==> src/rtl/serial_subtractor_pkg.sv <==
// Shared encodings and saturation limits for the bit-serial subtractor.
package serial_subtractor_pkg;

  localparam logic [1:0] ST_IDLE  = 2'd0;
  localparam logic [1:0] ST_SHIFT = 2'd1;
  localparam logic [1:0] ST_DONE  = 2'd2;

  // Limits are built 64 bits wide; callers truncate to their own WIDTH (<= 64).
  function automatic logic [63:0] sat_pos(int w);
    return (64'd1 << (w - 1)) - 64'd1;
  endfunction

  function automatic logic [63:0] sat_neg(int w);
    return 64'd1 << (w - 1);
  endfunction

endpackage

==> src/rtl/serial_subtractor_half_sub.sv <==
// One half-subtractor cell; two of them plus an OR form a full-subtract bit.
module half_subtractor (
  input  logic A,
  input  logic B,
  output logic Diff,
  output logic Bout
);

  assign Diff = A ^ B;
  assign Bout = ~A & B;

endmodule

==> src/rtl/serial_subtractor.sv <==
// Bit-serial two's-complement subtractor, LSB first, one bit per clock,
// with signed overflow detection and optional saturation.
module serial_subtractor
  import serial_subtractor_pkg::*;
#(
  parameter int WIDTH    = 16,
  parameter bit SATURATE = 1'b0
) (
  input  logic             Clk,
  input  logic             Rst_n,
  input  logic             Start,
  input  logic [WIDTH-1:0] A,
  input  logic [WIDTH-1:0] B,
  output logic             Busy,
  output logic             Done,
  output logic [WIDTH-1:0] Diff,
  output logic             Bout,
  output logic             Ovf
);

  localparam int CW = $clog2(WIDTH) + 1;
  localparam logic [CW-1:0]    LAST    = CW'(WIDTH - 1);
  localparam logic [WIDTH-1:0] SAT_POS = WIDTH'(sat_pos(WIDTH));
  localparam logic [WIDTH-1:0] SAT_NEG = WIDTH'(sat_neg(WIDTH));

  logic [1:0]       state_q, state_d;
  logic [WIDTH-1:0] ra_q, ra_d, rb_q, rb_d, r_q, r_d;
  logic [WIDTH-1:0] diff_q, diff_d;
  logic [CW-1:0]    cnt_q, cnt_d;
  logic             borrow_q, borrow_d;
  logic             sa_q, sa_d, sb_q, sb_d;
  logic             bout_q, bout_d, ovf_q, ovf_d;

  logic hs0_diff, hs0_bout, bit_d, hs1_bout, borrow_nx, accept;

  half_subtractor u_hs0 (.A(ra_q[0]),  .B(rb_q[0]),  .Diff(hs0_diff), .Bout(hs0_bout));
  half_subtractor u_hs1 (.A(hs0_diff), .B(borrow_q), .Diff(bit_d),    .Bout(hs1_bout));

  assign borrow_nx = hs0_bout | hs1_bout;
  assign accept    = Start && (state_q == ST_IDLE || state_q == ST_DONE);

  always_comb begin
    state_d  = state_q;
    ra_d     = ra_q;
    rb_d     = rb_q;
    r_d      = r_q;
    cnt_d    = cnt_q;
    borrow_d = borrow_q;
    sa_d     = sa_q;
    sb_d     = sb_q;
    diff_d   = diff_q;
    bout_d   = bout_q;
    ovf_d    = ovf_q;
    case (state_q)
      ST_SHIFT: begin
        ra_d     = ra_q >> 1;
        rb_d     = rb_q >> 1;
        r_d      = {bit_d, r_q[WIDTH-1:1]};
        borrow_d = borrow_nx;
        cnt_d    = cnt_q + CW'(1);
        // Last bit: publish result together with the transition into DONE.
        if (cnt_q == LAST) begin
          state_d = ST_DONE;
          bout_d  = borrow_nx;
          ovf_d   = (sa_q != sb_q) && (r_d[WIDTH-1] != sa_q);
          diff_d  = (SATURATE && ovf_d) ? (sa_q ? SAT_NEG : SAT_POS) : r_d;
        end
      end
      ST_DONE: state_d = ST_IDLE;
      ST_IDLE: state_d = ST_IDLE;
      default: state_d = ST_IDLE;
    endcase
    if (accept) begin
      state_d  = ST_SHIFT;
      ra_d     = A;
      rb_d     = B;
      borrow_d = 1'b0;
      cnt_d    = '0;
      sa_d     = A[WIDTH-1];
      sb_d     = B[WIDTH-1];
    end
  end

  always_ff @(posedge Clk or negedge Rst_n) begin
    if (!Rst_n) begin
      state_q  <= ST_IDLE;
      ra_q     <= '0;
      rb_q     <= '0;
      r_q      <= '0;
      cnt_q    <= '0;
      borrow_q <= 1'b0;
      sa_q     <= 1'b0;
      sb_q     <= 1'b0;
      diff_q   <= '0;
      bout_q   <= 1'b0;
      ovf_q    <= 1'b0;
    end else begin
      state_q  <= state_d;
      ra_q     <= ra_d;
      rb_q     <= rb_d;
      r_q      <= r_d;
      cnt_q    <= cnt_d;
      borrow_q <= borrow_d;
      sa_q     <= sa_d;
      sb_q     <= sb_d;
      diff_q   <= diff_d;
      bout_q   <= bout_d;
      ovf_q    <= ovf_d;
    end
  end

  assign Busy = (state_q == ST_SHIFT);
  assign Done = (state_q == ST_DONE);
  assign Diff = diff_q;
  assign Bout = bout_q;
  assign Ovf  = ovf_q;

endmodule

==> config.mk <==
export PLATFORM = ihp-sg13g2
export DESIGN_NAME = serial_subtractor
export DESIGN_NICKNAME = d
export VERILOG_FILES = /design/src/rtl/serial_subtractor_pkg.sv /design/src/rtl/serial_subtractor_half_sub.sv /design/src/rtl/serial_subtractor.sv
export SDC_FILE = /design/constraint.sdc
export NUM_CORES = 1
export LEC_CHECK = 0
export BUFFER_PORTS_ARGS = -buffer_cell sg13g2_buf_4
export CAP_MARGIN = 20
export CORE_ASPECT_RATIO = 1.25
export CORE_MARGIN = 18
export CORE_UTILIZATION = 30
export DETAILED_ROUTE_END_ITERATION = 8
export PLACE_DENSITY_LB_ADDON = 0.05
export RECOVER_POWER = 25
export SETUP_SLACK_MARGIN = 0.4
export SYNTH_ARGS = -nofsm -noshare
export SYNTH_HDL_FRONTEND = slang
export SYNTH_HIERARCHICAL = 1
export SYNTH_SLANG_ARGS = --single-unit
==> constraint.sdc <==
create_clock -name Clk -period 1.2 [get_ports Clk]
set_input_delay 0.3 -clock Clk [delete_from_list [all_inputs] [get_ports Clk]]
set_output_delay 0.3 -clock Clk [all_outputs]
set_load 0.03 [all_outputs]
==> ihp-sg13g2_excerpts/config.mk <==
# Excerpt of ihp-sg13g2/config.mk
# The design's config.mk overrides what is set with ?=.
export DONT_USE_CELLS += \
sg13g2_lgcp_1 \
sg13g2_sighold \
sg13g2_slgcp_1 \
sg13g2_dfrbp_2
export CORE_MARGIN ?= 17.5
export PLACE_DENSITY ?= 0.65
export MIN_ROUTING_LAYER    ?= Metal2
export MAX_ROUTING_LAYER    ?= Metal5
==> ihp-sg13g2_excerpts/tech.lef <==
# Excerpt of ihp-sg13g2/lef/sg13g2_tech.lef
LAYER Metal1
  TYPE ROUTING ;
  DIRECTION HORIZONTAL ;
  PITCH 0.42 ;
  WIDTH 0.16 ;
END Metal1
LAYER Metal2
  TYPE ROUTING ;
  DIRECTION VERTICAL ;
  PITCH 0.48 ;
  WIDTH 0.20 ;
END Metal2
LAYER Metal3
  TYPE ROUTING ;
  DIRECTION HORIZONTAL ;
  PITCH 0.42 ;
  WIDTH 0.20 ;
END Metal3
LAYER Metal4
  TYPE ROUTING ;
  DIRECTION VERTICAL ;
  PITCH 0.48 ;
  WIDTH 0.20 ;
END Metal4
LAYER Metal5
  TYPE ROUTING ;
  DIRECTION HORIZONTAL ;
  PITCH 0.42 ;
  WIDTH 0.20 ;
END Metal5
# Excerpt of ihp-sg13g2/lef/sg13g2_stdcell.lef
SITE CoreSite
  CLASS CORE ;
  SIZE 0.48 BY 3.78 ;
END CoreSite
==> ihp-sg13g2_excerpts/setRC.tcl <==
# Excerpt of ihp-sg13g2/setRC.tcl
# Resistance in kohm and capacitance in pF, per um of wire. Final timing uses extracted values instead.
set_layer_rc -layer Metal2 -resistance 2.53519E-03 -capacitance 1.69121E-04
set_layer_rc -layer Metal3 -resistance 1.54329E-03 -capacitance 1.82832E-04
set_layer_rc -layer Metal4 -resistance 6.31424E-04 -capacitance 1.66454E-04
set_layer_rc -layer Metal5 -resistance 6.84051E-04 -capacitance 8.57431E-05
set_wire_rc -signal -resistance 2.07259E-03 -capacitance 1.73072E-04
set_wire_rc -clock -resistance 2.48603E-03 -capacitance 1.44812E-04
==> ihp-sg13g2_excerpts/cells.lib <==
/* Parts of the Liberty data used for synthesis and timing (excerpt, values as in the source). It
   holds, for a selection of cell families, the type with the most instances after synthesis of run
   1. It also covers part of the worst setup path after layout of run 1. Some of that path's arcs
   have their delay table, in full. Other cells, attributes and tables are omitted. */
/* ihp-sg13g2/lib/sg13g2_stdcell_typ_1p20V_25C.lib */
library (sg13g2_stdcell_typ_1p20V_25C) {
  delay_model : table_lookup;
  capacitive_load_unit (1,pf);
  leakage_power_unit : "1pW";
  time_unit : "1ns";
  voltage_unit : "1V";
  input_threshold_pct_fall : 50;
  input_threshold_pct_rise : 50;
  nom_temperature : 25;
  nom_voltage : 1.2;
  output_threshold_pct_fall : 50;
  output_threshold_pct_rise : 50;
  slew_lower_threshold_pct_fall : 20;
  slew_lower_threshold_pct_rise : 20;
  slew_upper_threshold_pct_fall : 80;
  slew_upper_threshold_pct_rise : 80;
  operating_conditions (sg13g2_stdcell_typ_1p20V_25C) {
    process : 1;
    temperature : 25;
    voltage : 1.2;
  }
  lu_table_template (TIMING_DELAY_7x7ds1) {
    variable_1 : input_net_transition;
    variable_2 : total_output_net_capacitance;
  }
  cell (sg13g2_dfrbpq_1) {
    area : 48.9888;
    cell_leakage_power : 510.516;
    pin (Q) {
      direction : "output";
      function : "IQ";
    }
    pin (CLK) {
      direction : "input";
      capacitance : 0.00276968;
    }
    pin (D) {
      direction : "input";
      capacitance : 0.00141962;
    }
    pin (RESET_B) {
      direction : "input";
      capacitance : 0.00508666;
    }
    ff (IQ,IQN) {
      clear : "RESET_B'";
      clocked_on : "CLK";
      next_state : "D";
    }
  }
  cell (sg13g2_dfrbpq_2) {
    area : 50.8032;
    pin (Q) {
      direction : "output";
      function : "IQ";
      timing () {
        related_pin : "CLK";
        timing_sense : non_unate;
        timing_type : rising_edge;
        cell_fall (TIMING_DELAY_7x7ds1) {
          index_1 ("0.0186, 0.0966, 0.174, 0.3294, 0.6408, 1.263, 2.5074");
          index_2 ("0.001, 0.0468, 0.078, 0.1296, 0.216, 0.36, 0.6");
          values ( \
            "0.166796, 0.229169, 0.264228, 0.321604, 0.417295, 0.576601, 0.841756", \
            "0.204373, 0.266674, 0.301771, 0.359087, 0.454836, 0.614001, 0.879566", \
            "0.229688, 0.291984, 0.327085, 0.384473, 0.480137, 0.639458, 0.904642", \
            "0.266348, 0.328652, 0.363775, 0.42114, 0.516847, 0.676008, 0.941281", \
            "0.317347, 0.379652, 0.414753, 0.472102, 0.567793, 0.727, 0.992259", \
            "0.386113, 0.448498, 0.483598, 0.540978, 0.636648, 0.795895, 1.06114", \
            "0.47277, 0.535037, 0.570129, 0.627507, 0.723248, 0.882508, 1.14765" \
          );
        }
      }
    }
    pin (CLK) {
      direction : "input";
      capacitance : 0.00277906;
    }
    pin (D) {
      direction : "input";
      capacitance : 0.00142328;
    }
    pin (RESET_B) {
      direction : "input";
      capacitance : 0.00513072;
    }
    ff (IQ,IQN) {
      clear : "RESET_B'";
      clocked_on : "CLK";
      next_state : "D";
    }
  }
  cell (sg13g2_mux2_1) {
    area : 18.144;
    cell_leakage_power : 246.339;
    pin (X) {
      direction : "output";
      function : "(!S*A0)+(S*A1)";
    }
    pin (A0) {
      direction : "input";
      capacitance : 0.00278055;
    }
    pin (A1) {
      direction : "input";
      capacitance : 0.00288461;
    }
    pin (S) {
      direction : "input";
      capacitance : 0.00505031;
    }
  }
  cell (sg13g2_nor3_2) {
    area : 16.3296;
    pin (Y) {
      direction : "output";
      function : "!(A+B+C)";
      timing () {
        related_pin : "C";
        timing_sense : negative_unate;
        timing_type : combinational;
        cell_rise (TIMING_DELAY_7x7ds1) {
          index_1 ("0.0186, 0.0966, 0.174, 0.3294, 0.6408, 1.263, 2.5074");
          index_2 ("0.001, 0.0468, 0.078, 0.1296, 0.216, 0.36, 0.6");
          values ( \
            "0.0462979, 0.253526, 0.390759, 0.617562, 0.997037, 1.62928, 2.68308", \
            "0.0695274, 0.282839, 0.420789, 0.648393, 1.02916, 1.66096, 2.71514", \
            "0.0837911, 0.313448, 0.451341, 0.678827, 1.05892, 1.69223, 2.74592", \
            "0.103388, 0.372808, 0.514885, 0.74282, 1.1224, 1.75539, 2.80949", \
            "0.131708, 0.469908, 0.631673, 0.872589, 1.25616, 1.88833, 2.94145", \
            "0.171893, 0.606864, 0.806901, 1.08925, 1.50625, 2.1514, 3.20189", \
            "0.229713, 0.794729, 1.05377, 1.40776, 1.91268, 2.63493, 3.73142" \
          );
        }
      }
    }
    pin (A) {
      direction : "input";
      capacitance : 0.00575969;
    }
    pin (B) {
      direction : "input";
      capacitance : 0.0057518;
    }
    pin (C) {
      direction : "input";
      capacitance : 0.00557185;
    }
  }
  cell (sg13g2_o21ai_1) {
    area : 9.072;
    cell_leakage_power : 126.64;
    pin (Y) {
      direction : "output";
      function : "!((A1+A2)*B1)";
    }
    pin (A1) {
      direction : "input";
      capacitance : 0.00337155;
    }
    pin (A2) {
      direction : "input";
      capacitance : 0.0033406;
    }
    pin (B1) {
      direction : "input";
      capacitance : 0.00320963;
    }
  }
}
==> Yosys cells after proc, flatten, opt, wreduce, memory -nomap -nowiden <==
Cells that the tools add are included.
Widths: inputs -> output; s select.
{ "word_totals": {"register_bits": 76, "in_bits": 35, "out_inout_bits": 20, "elab_cells": 42} }
{ "op_classes": {"n_addsub": 1, "eq_ne": 6, "n_mux": 11, "bitwise": 7, "n_reduce_logical": 6} }
{ "ops": {"columns": ["operator", "n"], "rows": [
  ["$mux 16", 4],
  ["$mux 5", 2],
  ["$mux 2", 3],
  ["$add 5x1->5 const B", 1],
  ["$eq 5x4->1 const B", 1],
  ["$ne 3x1->1 const B", 1],
  ["$and 1x1->1", 2],
  ["$eq 2x1->1 const B", 1],
  ["$eq 2x2->1 const B", 1],
  ["$logic_and 1x1->1", 2],
  ["$logic_not 2->1", 1],
  ["$mux 1", 2],
  ["$ne 1x1->1", 2],
  ["$not 1->1", 2],
  ["$reduce_and 2->1", 1],
  ["$reduce_bool 2->1", 1],
  ["$xor 1x1->1", 2],
  ["$logic_or 1x1->1", 1],
  ["$or 1x1->1", 1]
]} }

==> Logic depth before layout (Yosys ltp) <==
Gate-level depths: netlist of run 1.
{ "depth": {"word_depth": 6, "mapped_depth": 6, "mapped_depth_nobuf": 5} }

==> By module <==
The synthesis of run 1 kept the hierarchy.
{ "modules_own_cells": {"columns": ["mod", "n_inst", "cells_each", "area_per_inst_um2", "seq_area_each_um2"], "rows": [
  ["serial_subtractor", 1, 235, 5880.3, 3674.2],
  ["half_subtractor", 2, 2, 23.6, 0.0]
]} }

==> Worst setup path before layout of run 1 <==
OpenSTA, ideal clock, no wires.
{ "synth_timing": {"kind": "input to register", "start": "input port Start", "end": "register ra_q[10]", "setup_ps": 122, "t_arrival_ps": 786, "required_ps": 1078, "slack_ps": 292, "stages": 4, "path_buffers": 2, "cell_sequence": "nand2b_1 buf_2 buf_2 mux2_1"} }
{ "synth_via": {"elab_chain_len": 2, "elab_cells_between_ends": 3, "cone_classes": "mux (1); reduce/logical (2)"} }
{ "synth_lines": {"columns": ["element", "line_no", "source"], "rows": [
  ["start, declared", "serial_subtractor.sv:11", "input logic Start,"],
  ["$logic_and 1x1->1 *", "serial_subtractor.sv:40", "assign accept = Start && (state_q == ST_IDLE || state_q == ST_DONE);"],
  ["$mux 16 / $reduce_bool 2->1 (equally long branches)", null, null],
  ["end signal, assigned", "serial_subtractor.sv:99", "ra_q <= ra_d;"],
  ["end, declared", "serial_subtractor.sv:27", "logic [WIDTH-1:0] ra_q, ra_d, rb_q, rb_d, r_q, r_d;"]
]} }
Every way passes the cells marked *; elsewhere a longest branch is shown, timed or not.
A chain may end at the register's enable or synchronous reset.

==> Final worst setup path of run 1 <==
{ "layout_timing": {"start": "register state_q[1]", "end": "register diff_q[2] (netlist: Diff[2])"} }
{ "layout_via": {"elab_chain_len": 2} }
{ "layout_lines": {"columns": ["element", "line_no", "source"], "rows": [
  ["start, declared", "serial_subtractor.sv:26", "logic [1:0] state_q, state_d;"],
  ["start signal, assigned", "serial_subtractor.sv:98", "state_q <= state_d;"],
  ["$eq 2x1->1", "serial_subtractor.sv:54", "case (state_q)"],
  ["$reduce_and 2->1 (no source line)", null, null],
  ["end signal, assigned", "serial_subtractor.sv:106", "diff_q <= diff_d;"],
  ["end, declared", "serial_subtractor.sv:28", "logic [WIDTH-1:0] diff_q, diff_d;"]
]} }
Every way passes these cells.

==> Use of the excerpt's cells after synthesis of run 1 <==
{ "synth_cells_by_type": {"columns": ["cell", "n", "total_area_um2"], "rows": [
  ["mux2_1", 78, 1415.2],
  ["dfrbpq_1", 75, 3674.2],
  ["o21ai_1", 14, 127.0],
  ["nor3_2", 1, 16.3],
  ["other types (21)", 71, 694.7],
  ["all cells", 239, 5927.5]
]} }

==> Worst setup path after layout of run 1, arc by arc <==
Loads are pin plus wire capacitance. Wire resistance can move a delay away from a plain table lookup.
{ "layout_path_start": {"kind": "register to register", "launch_clk_at_ns": 0.2865} }
{ "layout_arcs": {"columns": ["cell", "pins", "edge_in_out", "input_wire_delay_ns", "input_transition_ns", "fanout", "load_cap_pF", "arc_delay_ns", "out_arrival_ns"], "rows": [
  ["dfrbpq_2", "CLK->Q", "rise->fall", 0.0000, 0.0279, 3, 0.0110, 0.1848, 0.4714],
  ["nand2b_2", "A_N->Y", "fall->fall", 0.0001, 0.0304, 2, 0.0182, 0.1289, 0.6004],
  ["buf_4", "A->X", "fall->fall", 0.0002, 0.0684, 2, 0.0134, 0.0949, 0.6955],
  ["buf_8", "A->X", "fall->fall", 0.0001, 0.0265, 3, 0.0308, 0.0772, 0.7728],
  ["nor3_2", "C->Y", "fall->rise", 0.0002, 0.0266, 1, 0.0106, 0.0922, 0.8651],
  ["buf_8", "A->X", "rise->rise", 0.0001, 0.1062, 4, 0.0530, 0.1168, 0.9820],
  ["buf_8", "A->X", "rise->rise", 0.0014, 0.0416, 7, 0.0467, 0.0846, 1.0680],
  ["mux2_1", "S->X", "rise->fall", 0.0010, 0.0360, 1, 0.0024, 0.1504, 1.2194]
]} }
{ "layout_path_end": {"t_arrival_ns": 1.2194, "required_ns": 1.3774, "slack_ns": 0.1579} }

==> reports/results.ini, run 1 <==
[pwr]
switching_power_uw=2450
power.total_uw=11800
seq_power_share_pct=45.9
pwr-share-comb_pct=29.1
peakVddDrop_v=0.0282
power_leakage_uw=0.756
netSwitchingFraction_pct=20.7
p_per_area_nw_per_um2=1340
p_clk_share_pct=25.0
p_int_uw=9350

[route]
via_per_inst=5.18
drc=0
routed_wl_microns=10600
firstDrtPassIters=4
drt_iter0_drc=65
vias=2020
ant_nets=0
wire_per_inst_microns=27.2

[sta]
tns_ns=0
tightest_slew_ns=0.243
clock.fmax_ghz=0.960
rsz0062_at_grt=true
drv_fanout=1
relSlewSlack_pct=90.3
finalCriticalPeriod_ns=1.04
clock-skew-final_ns=0.00939
finalHoldViolations=0
fin_ws_ns=0.158
setup_viol=0
min_period_over_period_pct=86.8
drv_slew=0

[hold_path]
min_path_type=input pin to flip-flop

[final_layout]
diodes=0
regArea_sq_um=3710
fin_nets=412
stdcell_count=390
area_growth_pct=48.7
multi_input_area_sq_um=2060
drive_gt1_share_pct=34.6
fill_cells=1102

[critical_path]
cp_data_arrival_time_ns=1.22
cp.required_ns=1.38
endpoint_kind=flip-flop
cp_max_fo=7
critPathKind=flip-flop to flip-flop
start_kind=flip-flop

[yosys]
yosysTopAreaCellShare_pct=62.0
ys_ff_latch=75
yosys_warnings=5
syn_inst=239
yosysUniqueCellTypes=25
ys_top_cells_by_area=dfrbpq_1 (62%), mux2_1 (24%), o21ai_1 (2.1%)
yosysMostFrequentCell=mux2_1
synth_area_sq_um=5930
synth_nets=274
synth.avg_cell_area_sq_um=24.8
synth_common_cells=mux2_1 (78), dfrbpq_1 (75), o21ai_1 (14)
synth_ff_type=dfrbpq_1
synth_area_leader_cell=dfrbpq_1
yosysSeqAreaShare_pct=62.0

[grt]
grtUsagemetal4_pct=0
antenna_found_initial=0
metal2_usage_pct=12.9
metal3_usage_pct=7.74
grt-ovfl-total=0
grt_pass1_vias=2347
track_usage_pct=4.99
grt_max_degree=17
grt_pass1_wl_microns=16600
grt.busiest_layer=Metal2

[clocking]
clk_pin_slew_ns=0.03
cts_sinks=75
cts_buffers=17
cts_buffer_depth=2
clockRootBuffer=buf_8
holdBufCountCts=0
insertion_delay_ns=0.30
cts_tree=done
htree_num_levels=4

[flow_run]
cap_violations=0

[status]
status=finished, violations left
violations=fanout limit

[floorplanning]
rows=41
dieArea_sq_um=31200
coreArea_sq_um=19400
die_w_microns=162
io_pins=55
start_util_pct=30.5
dieHeight_microns=193
num_tap_cells=0

[place]
place_inst=317
dp_slack_ns=0.103
hpwl_microns=7590
io_buffers=54
place.gp.congestion=0.496

-- area by class of cell --
cell class	instances	share of cell area, %
multi-input combinational	140	23.4
inverter	12	0.803
sequential	75	42.1
timing repair buffer	131	24.1
clock inverter	5	0.309
clock buffer	27	9.32
-- path summary, 6_finish.rpt --
| check | startpoint | end | slack (ns) | cells past startpoint |
|---|---|---|---|---|
| min | B[15] | sb_q | 0.18 | 3 |
| min reg2reg | ra_q[6] | ra_q[6] | 0.30 | 2 |
| min in group asynchronous | Rst_n | ra_q[14] | 0.43 | 2 |
| max in group asynchronous | Rst_n | rb_q[1] | 0.47 | 3 |
| max | state_q[1] | Diff[2] | 0.16 | 7 |
| max reg2reg | state_q[1] | Diff[2] | 0.16 | 7 |
-- sequential cells by signal, summed over array words and instances, names as in the netlist --
| register | cells |
|---|---|
| sb_q | 1 |
| sa_q | 1 |
| Ovf | 1 |
| rb_q | 16 |
| ra_q | 16 |
| state_q | 2 |
| cnt_q | 5 |
| Diff | 16 |
| r_q | 15 |
| borrow_q | 1 |
| Bout | 1 |
-- stage by stage --
stage          area (sq um)  hold slack, ns  util (%)
2_1_floorplan          6010           0.277         -
3_3_place_gp           6890           0.291      35.5
3_5_place_dp           6890           0.297      35.5
4_1_cts                8670           0.157      44.7
5_1_grt                8820           0.152      45.4
6_report               8820           0.179      45.4
-- kinds of logic after synthesis --
family / Yosys count / synth area share, %
AOI/OAI and AO/OA: 21 / 3.43
and+or+nand+nor: 38 / 5.88
xor gates and xnor gates: 3 / 0.735
muxes: 78 / 23.9
DFF: 75 / 62.0
buffers and inverters: 24 / 4.10
-- power by group through the flow --
stage | Combinational (uW) | Sequential [uW] | Clock (uW)
final | 3440 | 5410 | 2950
after global routing | 3730 | 5510 | 3130
after CTS | 3280 | 5430 | 3000
after detailed placement | 2440 | 5380 | 0
after global placement | 2450 | 5380 | 0
after floorplan | 1660 | 5440 | 0
-- layout by cell type, fill, tap and decap left out, drive strengths merged, types with 5 or more instances in the layout --
master	count
nor2	8
nor3	7
buf	158
a22oi	5
inv	17
o21ai	14
dfrbpq	75
mux2	78
nand2	6
-- metal layers --
| metal | routed length, microns | share of wire (%) | vias up |
|---|---|---|---|
| Metal1 | - | - | 1196 |
| Metal2 | 5960 | 56 | 820 |
| Metal3 | 4620 | 44 | 4 |
| Metal4 | 12 | 0.11 | 0 |
| Metal5 | 0 | 0 | - |
-- worst max-delay path, stage by stage, from the launching register on --
cell and delay [ns]:
dfrbpq_2 0.18, nand2b_2 0.13, buf_4 0.09, buf_8 0.08
nor3_2 0.09, buf_8 0.12, buf_8 0.08, mux2_1 0.15
-- repair_timing --
item | in CTS | in global routing
pin swaps | 3 | 6
setup endpoints to repair | 89 | 93
setup buffers | 34 | 7
gates resized for setup | 89 | 14
(Power assumes the default switching activity.)
==> inputs of run 2 (changes only) <==
==> constraint.sdc (replaced) <==
create_clock -name Clk -period 1.2 [get_ports Clk]
set_input_delay 0.24 -clock Clk [delete_from_list [all_inputs] [get_ports Clk]]
set_output_delay 0.24 -clock Clk [all_outputs]
set_load 0.03 [all_outputs]
==> run 2 against run 1 <==
Effect of this change: the run still ends with fanout limit unresolved; core utilization shrank 0.17 points; clock power is 4% lower; clock-buffer cell count fell by 10; critical path type is now flip-flop to primary output; critical endpoint is now Busy; largest power group unchanged; highest routed layer unchanged.
==> reports/results.ini, run 2 (same netlist as run 1, synthesis figures left out) <==
[pwr]
power_leakage_uw=0.755  ; about the same
p_per_area_nw_per_um2=1350  ; +0.74%
peakVddDrop_v=0.0439  ; +56%

[route]
ant_nets=0  ; unchanged
metal2Wirelength_microns=5980  ; +0.22%
vias=2029  ; +0.45%
via_per_inst=5.35  ; +3.4%
wl_metal3_microns=4790  ; +3.6%
top_layer=Metal4
routed_wl_microns=10800  ; +1.8%
drc=0  ; unchanged
drt_iter0_drc=61  ; -6.2%
firstDrtPassIters=4  ; unchanged
wire_per_inst_microns=28.5  ; +4.7%
wl_metal4_microns=20  ; +67%

[sta]
tightest_slew_ns=0.233  ; -0.00986 ns
clock.fmax_ghz=0.992  ; +3.4%
finalHoldViolations=0  ; unchanged
rsz0062_at_grt=true
drv_fanout=1  ; unchanged
relSlewSlack_pct=90.7  ; +0.39 points
drv_slew=0  ; unchanged
clock-skew-final_ns=0.00318  ; -0.00622 ns
min_period_over_period_pct=84.0  ; -2.9 points
tns_ns=0  ; unchanged
setup_viol=0  ; unchanged
finalCriticalPeriod_ns=1.01  ; -0.0344 ns

[final_layout]
area_growth_pct=48.2
final_common_cell=mux2_1
drive_gt1_share_pct=35.9  ; +1.3 points
fill_cells=1103  ; +0.091%
final_area_sq_um=8780  ; -0.37%
fin_nets=411  ; -0.24%
final_cell_mix=mux2_1 (78), dfrbpq_1 (52), buf_1 (45), buf_4 (35), buf_8 (34)
diodes=0  ; unchanged

[clocking]
clk_pin_slew_ns=0.03  ; about the same
clockRootBuffer=buf_8
cts_tree=done
cts_sinks=75  ; unchanged
cts_buffer_depth=2  ; unchanged
insertion_delay_ns=0.29  ; about the same
cts_buffers=17  ; unchanged
holdBufCountCts=0  ; unchanged
htree_num_levels=4  ; unchanged

[critical_path]
slowest_delay_ns=0.19  ; about the same
crit_buf_inv=2  ; -2
cp_data_arrival_time_ns=0.77  ; -0.45 ns
r2r-start=state_q[1]
critPathKind=flip-flop to primary output
start_kind=flip-flop
cp.required_ns=0.96  ; -0.42 ns
endpoint_kind=primary output
path_delay_family=flip-flops
startpoint=state_q[1]
cp_max_fo=3  ; -4
cp_slowest_cell=dfrbpq_2
crit_chain=nand2b_2 -> inv_4 -> buf_8

[floorplanning]
start_util_pct=30.5  ; unchanged
rows=41  ; unchanged
io_pins=55  ; unchanged
num_tap_cells=0  ; unchanged
die_w_microns=162  ; unchanged
dieArea_sq_um=31200  ; unchanged
coreArea_sq_um=19400  ; unchanged
dieHeight_microns=193  ; unchanged

[place]
hpwl_microns=7740  ; +2.0%
io_buffers=54  ; unchanged
place.gp.congestion=0.485  ; -2.1%
placed_area_sq_um=6870  ; -0.39%

[hold_path]
hp-start=B[15]
min_path_type=input pin to flip-flop

[grt]
track_usage_pct=5.05  ; +0.051 points
antenna_found_initial=0  ; unchanged
grt_pass1_wl_microns=16700  ; +0.73%
grt-ovfl-total=0  ; unchanged
grt_pass1_vias=2440  ; +4.0%
grt_max_degree=17  ; unchanged

[flow_run]
cap_violations=0  ; unchanged

[status]
status=finished, violations left
violations=fanout limit

[run 2: cell count changes in the layout (fill, tap and decap cells not counted), sizes merged]
cell	previous run	this run
buf	158	147
[run 2: what timing repair did]
item | CTS | global route
setup buffers | 31 | 11
gates resized for setup | 68 | 39
hold endpoints to repair | 0 | 0
endpoints found under the setup margin | 93 | 92
pin swaps | 3 | 5
[run 2: worst paths after layout]
check	to	slack, ns	cells past startpoint
min reg2reg	ra_q[6]	0.29	2
min in group asynchronous	r_q[11]	0.36	2
max reg2reg	Diff[8]	0.19	6
min	sb_q	0.13	3
max in group asynchronous	ra_q[1]	0.53	3
max	Busy	0.19	3
[run 2: tightest hold or removal path, delay by kind of cell]
| kind | cells | cell delay, ns |
|---|---|---|
| AO/OA/AOI/OAI | 1 | 0.04 |
| AND/OR/NAND/NOR | 1 | 0.04 |
| buffers and inverters | 1 | 0.06 |
[run 2: area by class of cell]
type	instances	area (sq um)	share of cell area, %
sequential	75	3720	42.3
timing repair buffer	130	2170	24.7
multi-input combinational	140	2050	23.4
clock buffer	17	749	8.53
inverter	12	70.8	0.806
clock inverter	5	27.2	0.310
[run 2: per-stage QoR]
stage          power (uW)  hold slack (ns)  cells  util [%]  setup slack, ns
5_1_grt             12400            0.113    379      45.2            0.142
6_report            11800            0.127    379      45.2            0.192
3_3_place_gp         7820            0.296    315      35.4           0.0942
3_5_place_dp         7820            0.293    315      35.4           0.0989
2_1_floorplan        7080            0.277    239         -            0.317
4_1_cts             11300            0.108    368      42.5            0.197
[run 2: power by group]
group          internal (uW)  switching [uW]
sequential              4970             459
combinational           2390            1190
clock                   2000             824
[run 2: per-layer routing]
layer,vias to the layer above,track usage [%]
Metal1,1183,-
Metal2,840,12.4
Metal3,6,8.26
Metal4,0,0
Metal5,-,0
==> inputs of run 3 (changes only) <==
--- a/config.mk
+++ b/config.mk
@@ -5,6 +5,7 @@
 export SDC_FILE = /design/constraint.sdc
 export NUM_CORES = 1
 export LEC_CHECK = 0
+export ABC_AREA = 1
 export BUFFER_PORTS_ARGS = -buffer_cell sg13g2_buf_4
 export CAP_MARGIN = 20
 export CORE_ASPECT_RATIO = 1.25
==> constraint.sdc (replaced) <==
create_clock -name Clk -period 0.9 [get_ports Clk]
set_input_delay 0.18 -clock Clk [delete_from_list [all_inputs] [get_ports Clk]]
set_output_delay 0.18 -clock Clk [all_outputs]
set_load 0.03 [all_outputs]
==> run 3 against run 2 <==
Effect of this change: non-clock buffer count up 26; largest power group unchanged; sequential power up 37%; area after synthesis up 1.0%; the flow finishes with violations (fanout limit, setup timing); critical path depth up 7; clock power up 41%; cell count up 38%.
==> reports/results.ini, run 3 <==
[clocking]
clk_pin_slew_ns=0.03  ; about the same
insertion_delay_ns=0.30  ; about the same
clockRootBuffer=buf_8
cts_tree=done
holdBufCountCts=0  ; unchanged
cts_buffer_depth=2  ; unchanged
htree_num_levels=4  ; unchanged
cts_buffers=17  ; unchanged
cts_sinks=75  ; unchanged

[floorplanning]
rows=41  ; unchanged
start_util_pct=30.7  ; +0.20 points
die_w_microns=162  ; +0.41%
dieArea_sq_um=31500  ; +0.83%
io_pins=55  ; unchanged
coreArea_sq_um=19500  ; +0.38%
num_tap_cells=0  ; unchanged
dieHeight_microns=194  ; +0.42%

[critical_path]
ff2ff_setup_slack_ns=-0.13  ; -0.32 ns
cp_slowest_cell=dfrbpq_1
crit_buf_inv=6  ; +4
start_kind=flip-flop
endpoint_kind=flip-flop
cp_data_arrival_time_ns=1.21  ; +0.44 ns
cpMostUsedCell=buf_8
crit_chain=inv_2 -> nand2_2 -> buf_2 -> buf_8 -> buf_1 -> buf_8 -> buf_8 -> nor2_2 -> o21ai_1 -> nor2b_1
cp_max_fo=8  ; +5
critPathKind=flip-flop to flip-flop
cp.required_ns=1.08  ; +0.12 ns
path_delay_family=buffers and inverters
cp_num_cells=10  ; +7
rr_worst_depth=10  ; +4
slowest_delay_ns=0.17  ; -0.02 ns

[yosys]
yosysUniqueCellTypes=22  ; -12%
synth.avg_cell_area_sq_um=16.8  ; -32%
yosys_warnings=5  ; unchanged
yosysTopAreaCellShare_pct=61.4  ; -0.63 points
syn_inst=357  ; +49%
synth_area_sq_um=5990  ; +1.0%
synth_nets=392  ; +43%
yosysMostFrequentCell=nand2_1
synth_common_cells=nand2_1 (87), dfrbpq_1 (75), o21ai_1 (40)
ys_top_cells_by_area=dfrbpq_1 (61%), nand2_1 (11%), o21ai_1 (6.1%)
yosysSeqAreaShare_pct=61.4  ; -0.63 points
synth_area_leader_cell=dfrbpq_1
synth_ff_type=dfrbpq_1
ys_ff_latch=75  ; unchanged

[place]
hpwl_microns=9580  ; +24%
placed_area_sq_um=7500  ; +9.2%
place.gp.congestion=0.500  ; +3.0%
io_buffers=54  ; unchanged
place_inst=451  ; +43%

[final_layout]
fill_cells=1174  ; +6.4%
area_growth_pct=56.8
final_area_sq_um=9390  ; +6.9%
diodes=0  ; unchanged
fin_nets=546  ; +33%
stdcell_count=524  ; +38%
final_core_util_pct=48.2  ; +3.0 points
drive_gt1_share_pct=38.2  ; +2.3 points
final_common_cell=buf_1
final_cell_mix=buf_1 (61), dfrbpq_1 (55), nand2_1 (52), buf_8 (43), buf_4 (43)

[grt]
grt_max_degree=17  ; unchanged
grt_pass1_wl_microns=20200  ; +21%
grt_pass1_vias=3074  ; +26%
track_usage_pct=5.85  ; +0.81 points
antenna_found_initial=0  ; unchanged
grt-ovfl-total=0  ; unchanged

[pwr]
p_per_area_nw_per_um2=1840  ; +37%
peakVddDrop_v=0.0405  ; -7.6%
power.total_uw=17300  ; +46%
power_leakage_uw=0.712  ; -5.7%

[route]
ant_nets=0  ; unchanged
wl_metal3_microns=5160  ; +7.8%
wl_metal4_microns=31  ; +55%
via_per_inst=5.24  ; -2.1%
firstDrtPassIters=4  ; unchanged
drc=0  ; unchanged
metal2Wirelength_microns=7500  ; +25%
vias=2746  ; +35%
routed_wl_microns=12700  ; +18%
drt_iter0_drc=102  ; +67%
wire_per_inst_microns=24.2  ; -15%

[flow_run]
cap_violations=0  ; unchanged

[sta]
setup_viol=56  ; +56
drv_fanout=1  ; unchanged
min_period_over_period_pct=114
tightest_slew_ns=0.239  ; +0.00601 ns
relSlewSlack_pct=90.5  ; -0.24 points
clock-skew-final_ns=0.0168  ; +0.0136 ns
clock.fmax_ghz=0.974
finalCriticalPeriod_ns=1.03
holdWs_ns=0.0624  ; -0.0643 ns
rsz0062_at_grt=true
drv_slew=0  ; unchanged
fin_ws_ns=-0.127  ; -0.319 ns
finalHoldViolations=0  ; unchanged

[hold_path]
hold_depth=3  ; unchanged
min_path_type=input pin to flip-flop

[status]
violations=fanout limit, setup timing
status=finished, violations left

==> run 3: changes by cell type after synthesis, sizes merged, moves of 21 or more <==
cell   delta
inv      +23
nand2    +82
mux2     -78
o21ai    +26
a21oi    +21
==> run 3: final cells by class <==
class | count | area, sq um | share of cell area, %
inverters | 35 | 229 | 2.43
multi-input cells | 226 | 2110 | 22.5
flip-flops and latches | 75 | 3710 | 39.5
repair buffers | 156 | 2490 | 26.5
clock buffers | 27 | 822 | 8.75
clock inverters | 5 | 27.2 | 0.290
==> run 3: power breakdown <==
part | switching, uW | internal [uW]
clock network | 1180 | 2800
registers | 615 | 6800
logic | 2560 | 3350
total | 4350 | 13000
==> run 3: cells by family after synthesis <==
logic type,count (synthesis),share of synthesized area [%]
XOR/XNOR,2,0.485
AO/OA/AOI/OAI,77,12.1
flip-flops,75,61.4
AND/OR/NAND/NOR,147,19.6
buffers and inverters,56,6.45
==> run 3: tightest hold or removal path: stages <==
cell and delay, ns:
buf_4 0.06, nand2_2 0.04, o21ai_1 0.04
==> run 3: what timing repair did <==
| item | in CTS | in global routing |
|---|---|---|
| resized for setup | 70 | 40 |
| pin swaps | 2 | 12 |
| cloned | 0 | 0 |
| endpoints found under the setup margin | 95 | 95 |
| setup buffers | 33 | 8 |
==> run 3: final timing paths <==
kind                            startpoint  endpoint
worst min register to register     rb_q[3]   rb_q[3]
min in group asynchronous            Rst_n   ra_q[6]
worst max-delay path            state_q[1]  cnt_q[2]
worst max register to register  state_q[1]  cnt_q[2]
max in group asynchronous            Rst_n      sa_q
worst min-delay path                 B[15]      sb_q
==> run 3: metal layers <==
| metal | global-route usage [%] | share of wire, % | vias to the layer above |
|---|---|---|---|
| Metal1 | - | - | 1568 |
| Metal2 | 15.9 | 59 | 1169 |
| Metal3 | 8.42 | 41 | 9 |
| Metal4 | 0 | 0.24 | 0 |
| Metal5 | 0 | 0 | - |
==> run 3: through the flow <==
step           setup TNS, ns  setup slack, ns
3_5_place_dp           -3.74           -0.386
6_report               -3.87           -0.127
3_3_place_gp         -0.0233          -0.0233
2_1_floorplan              0         0.000949
5_1_grt               -10.26           -0.223
4_1_cts                -4.35           -0.132
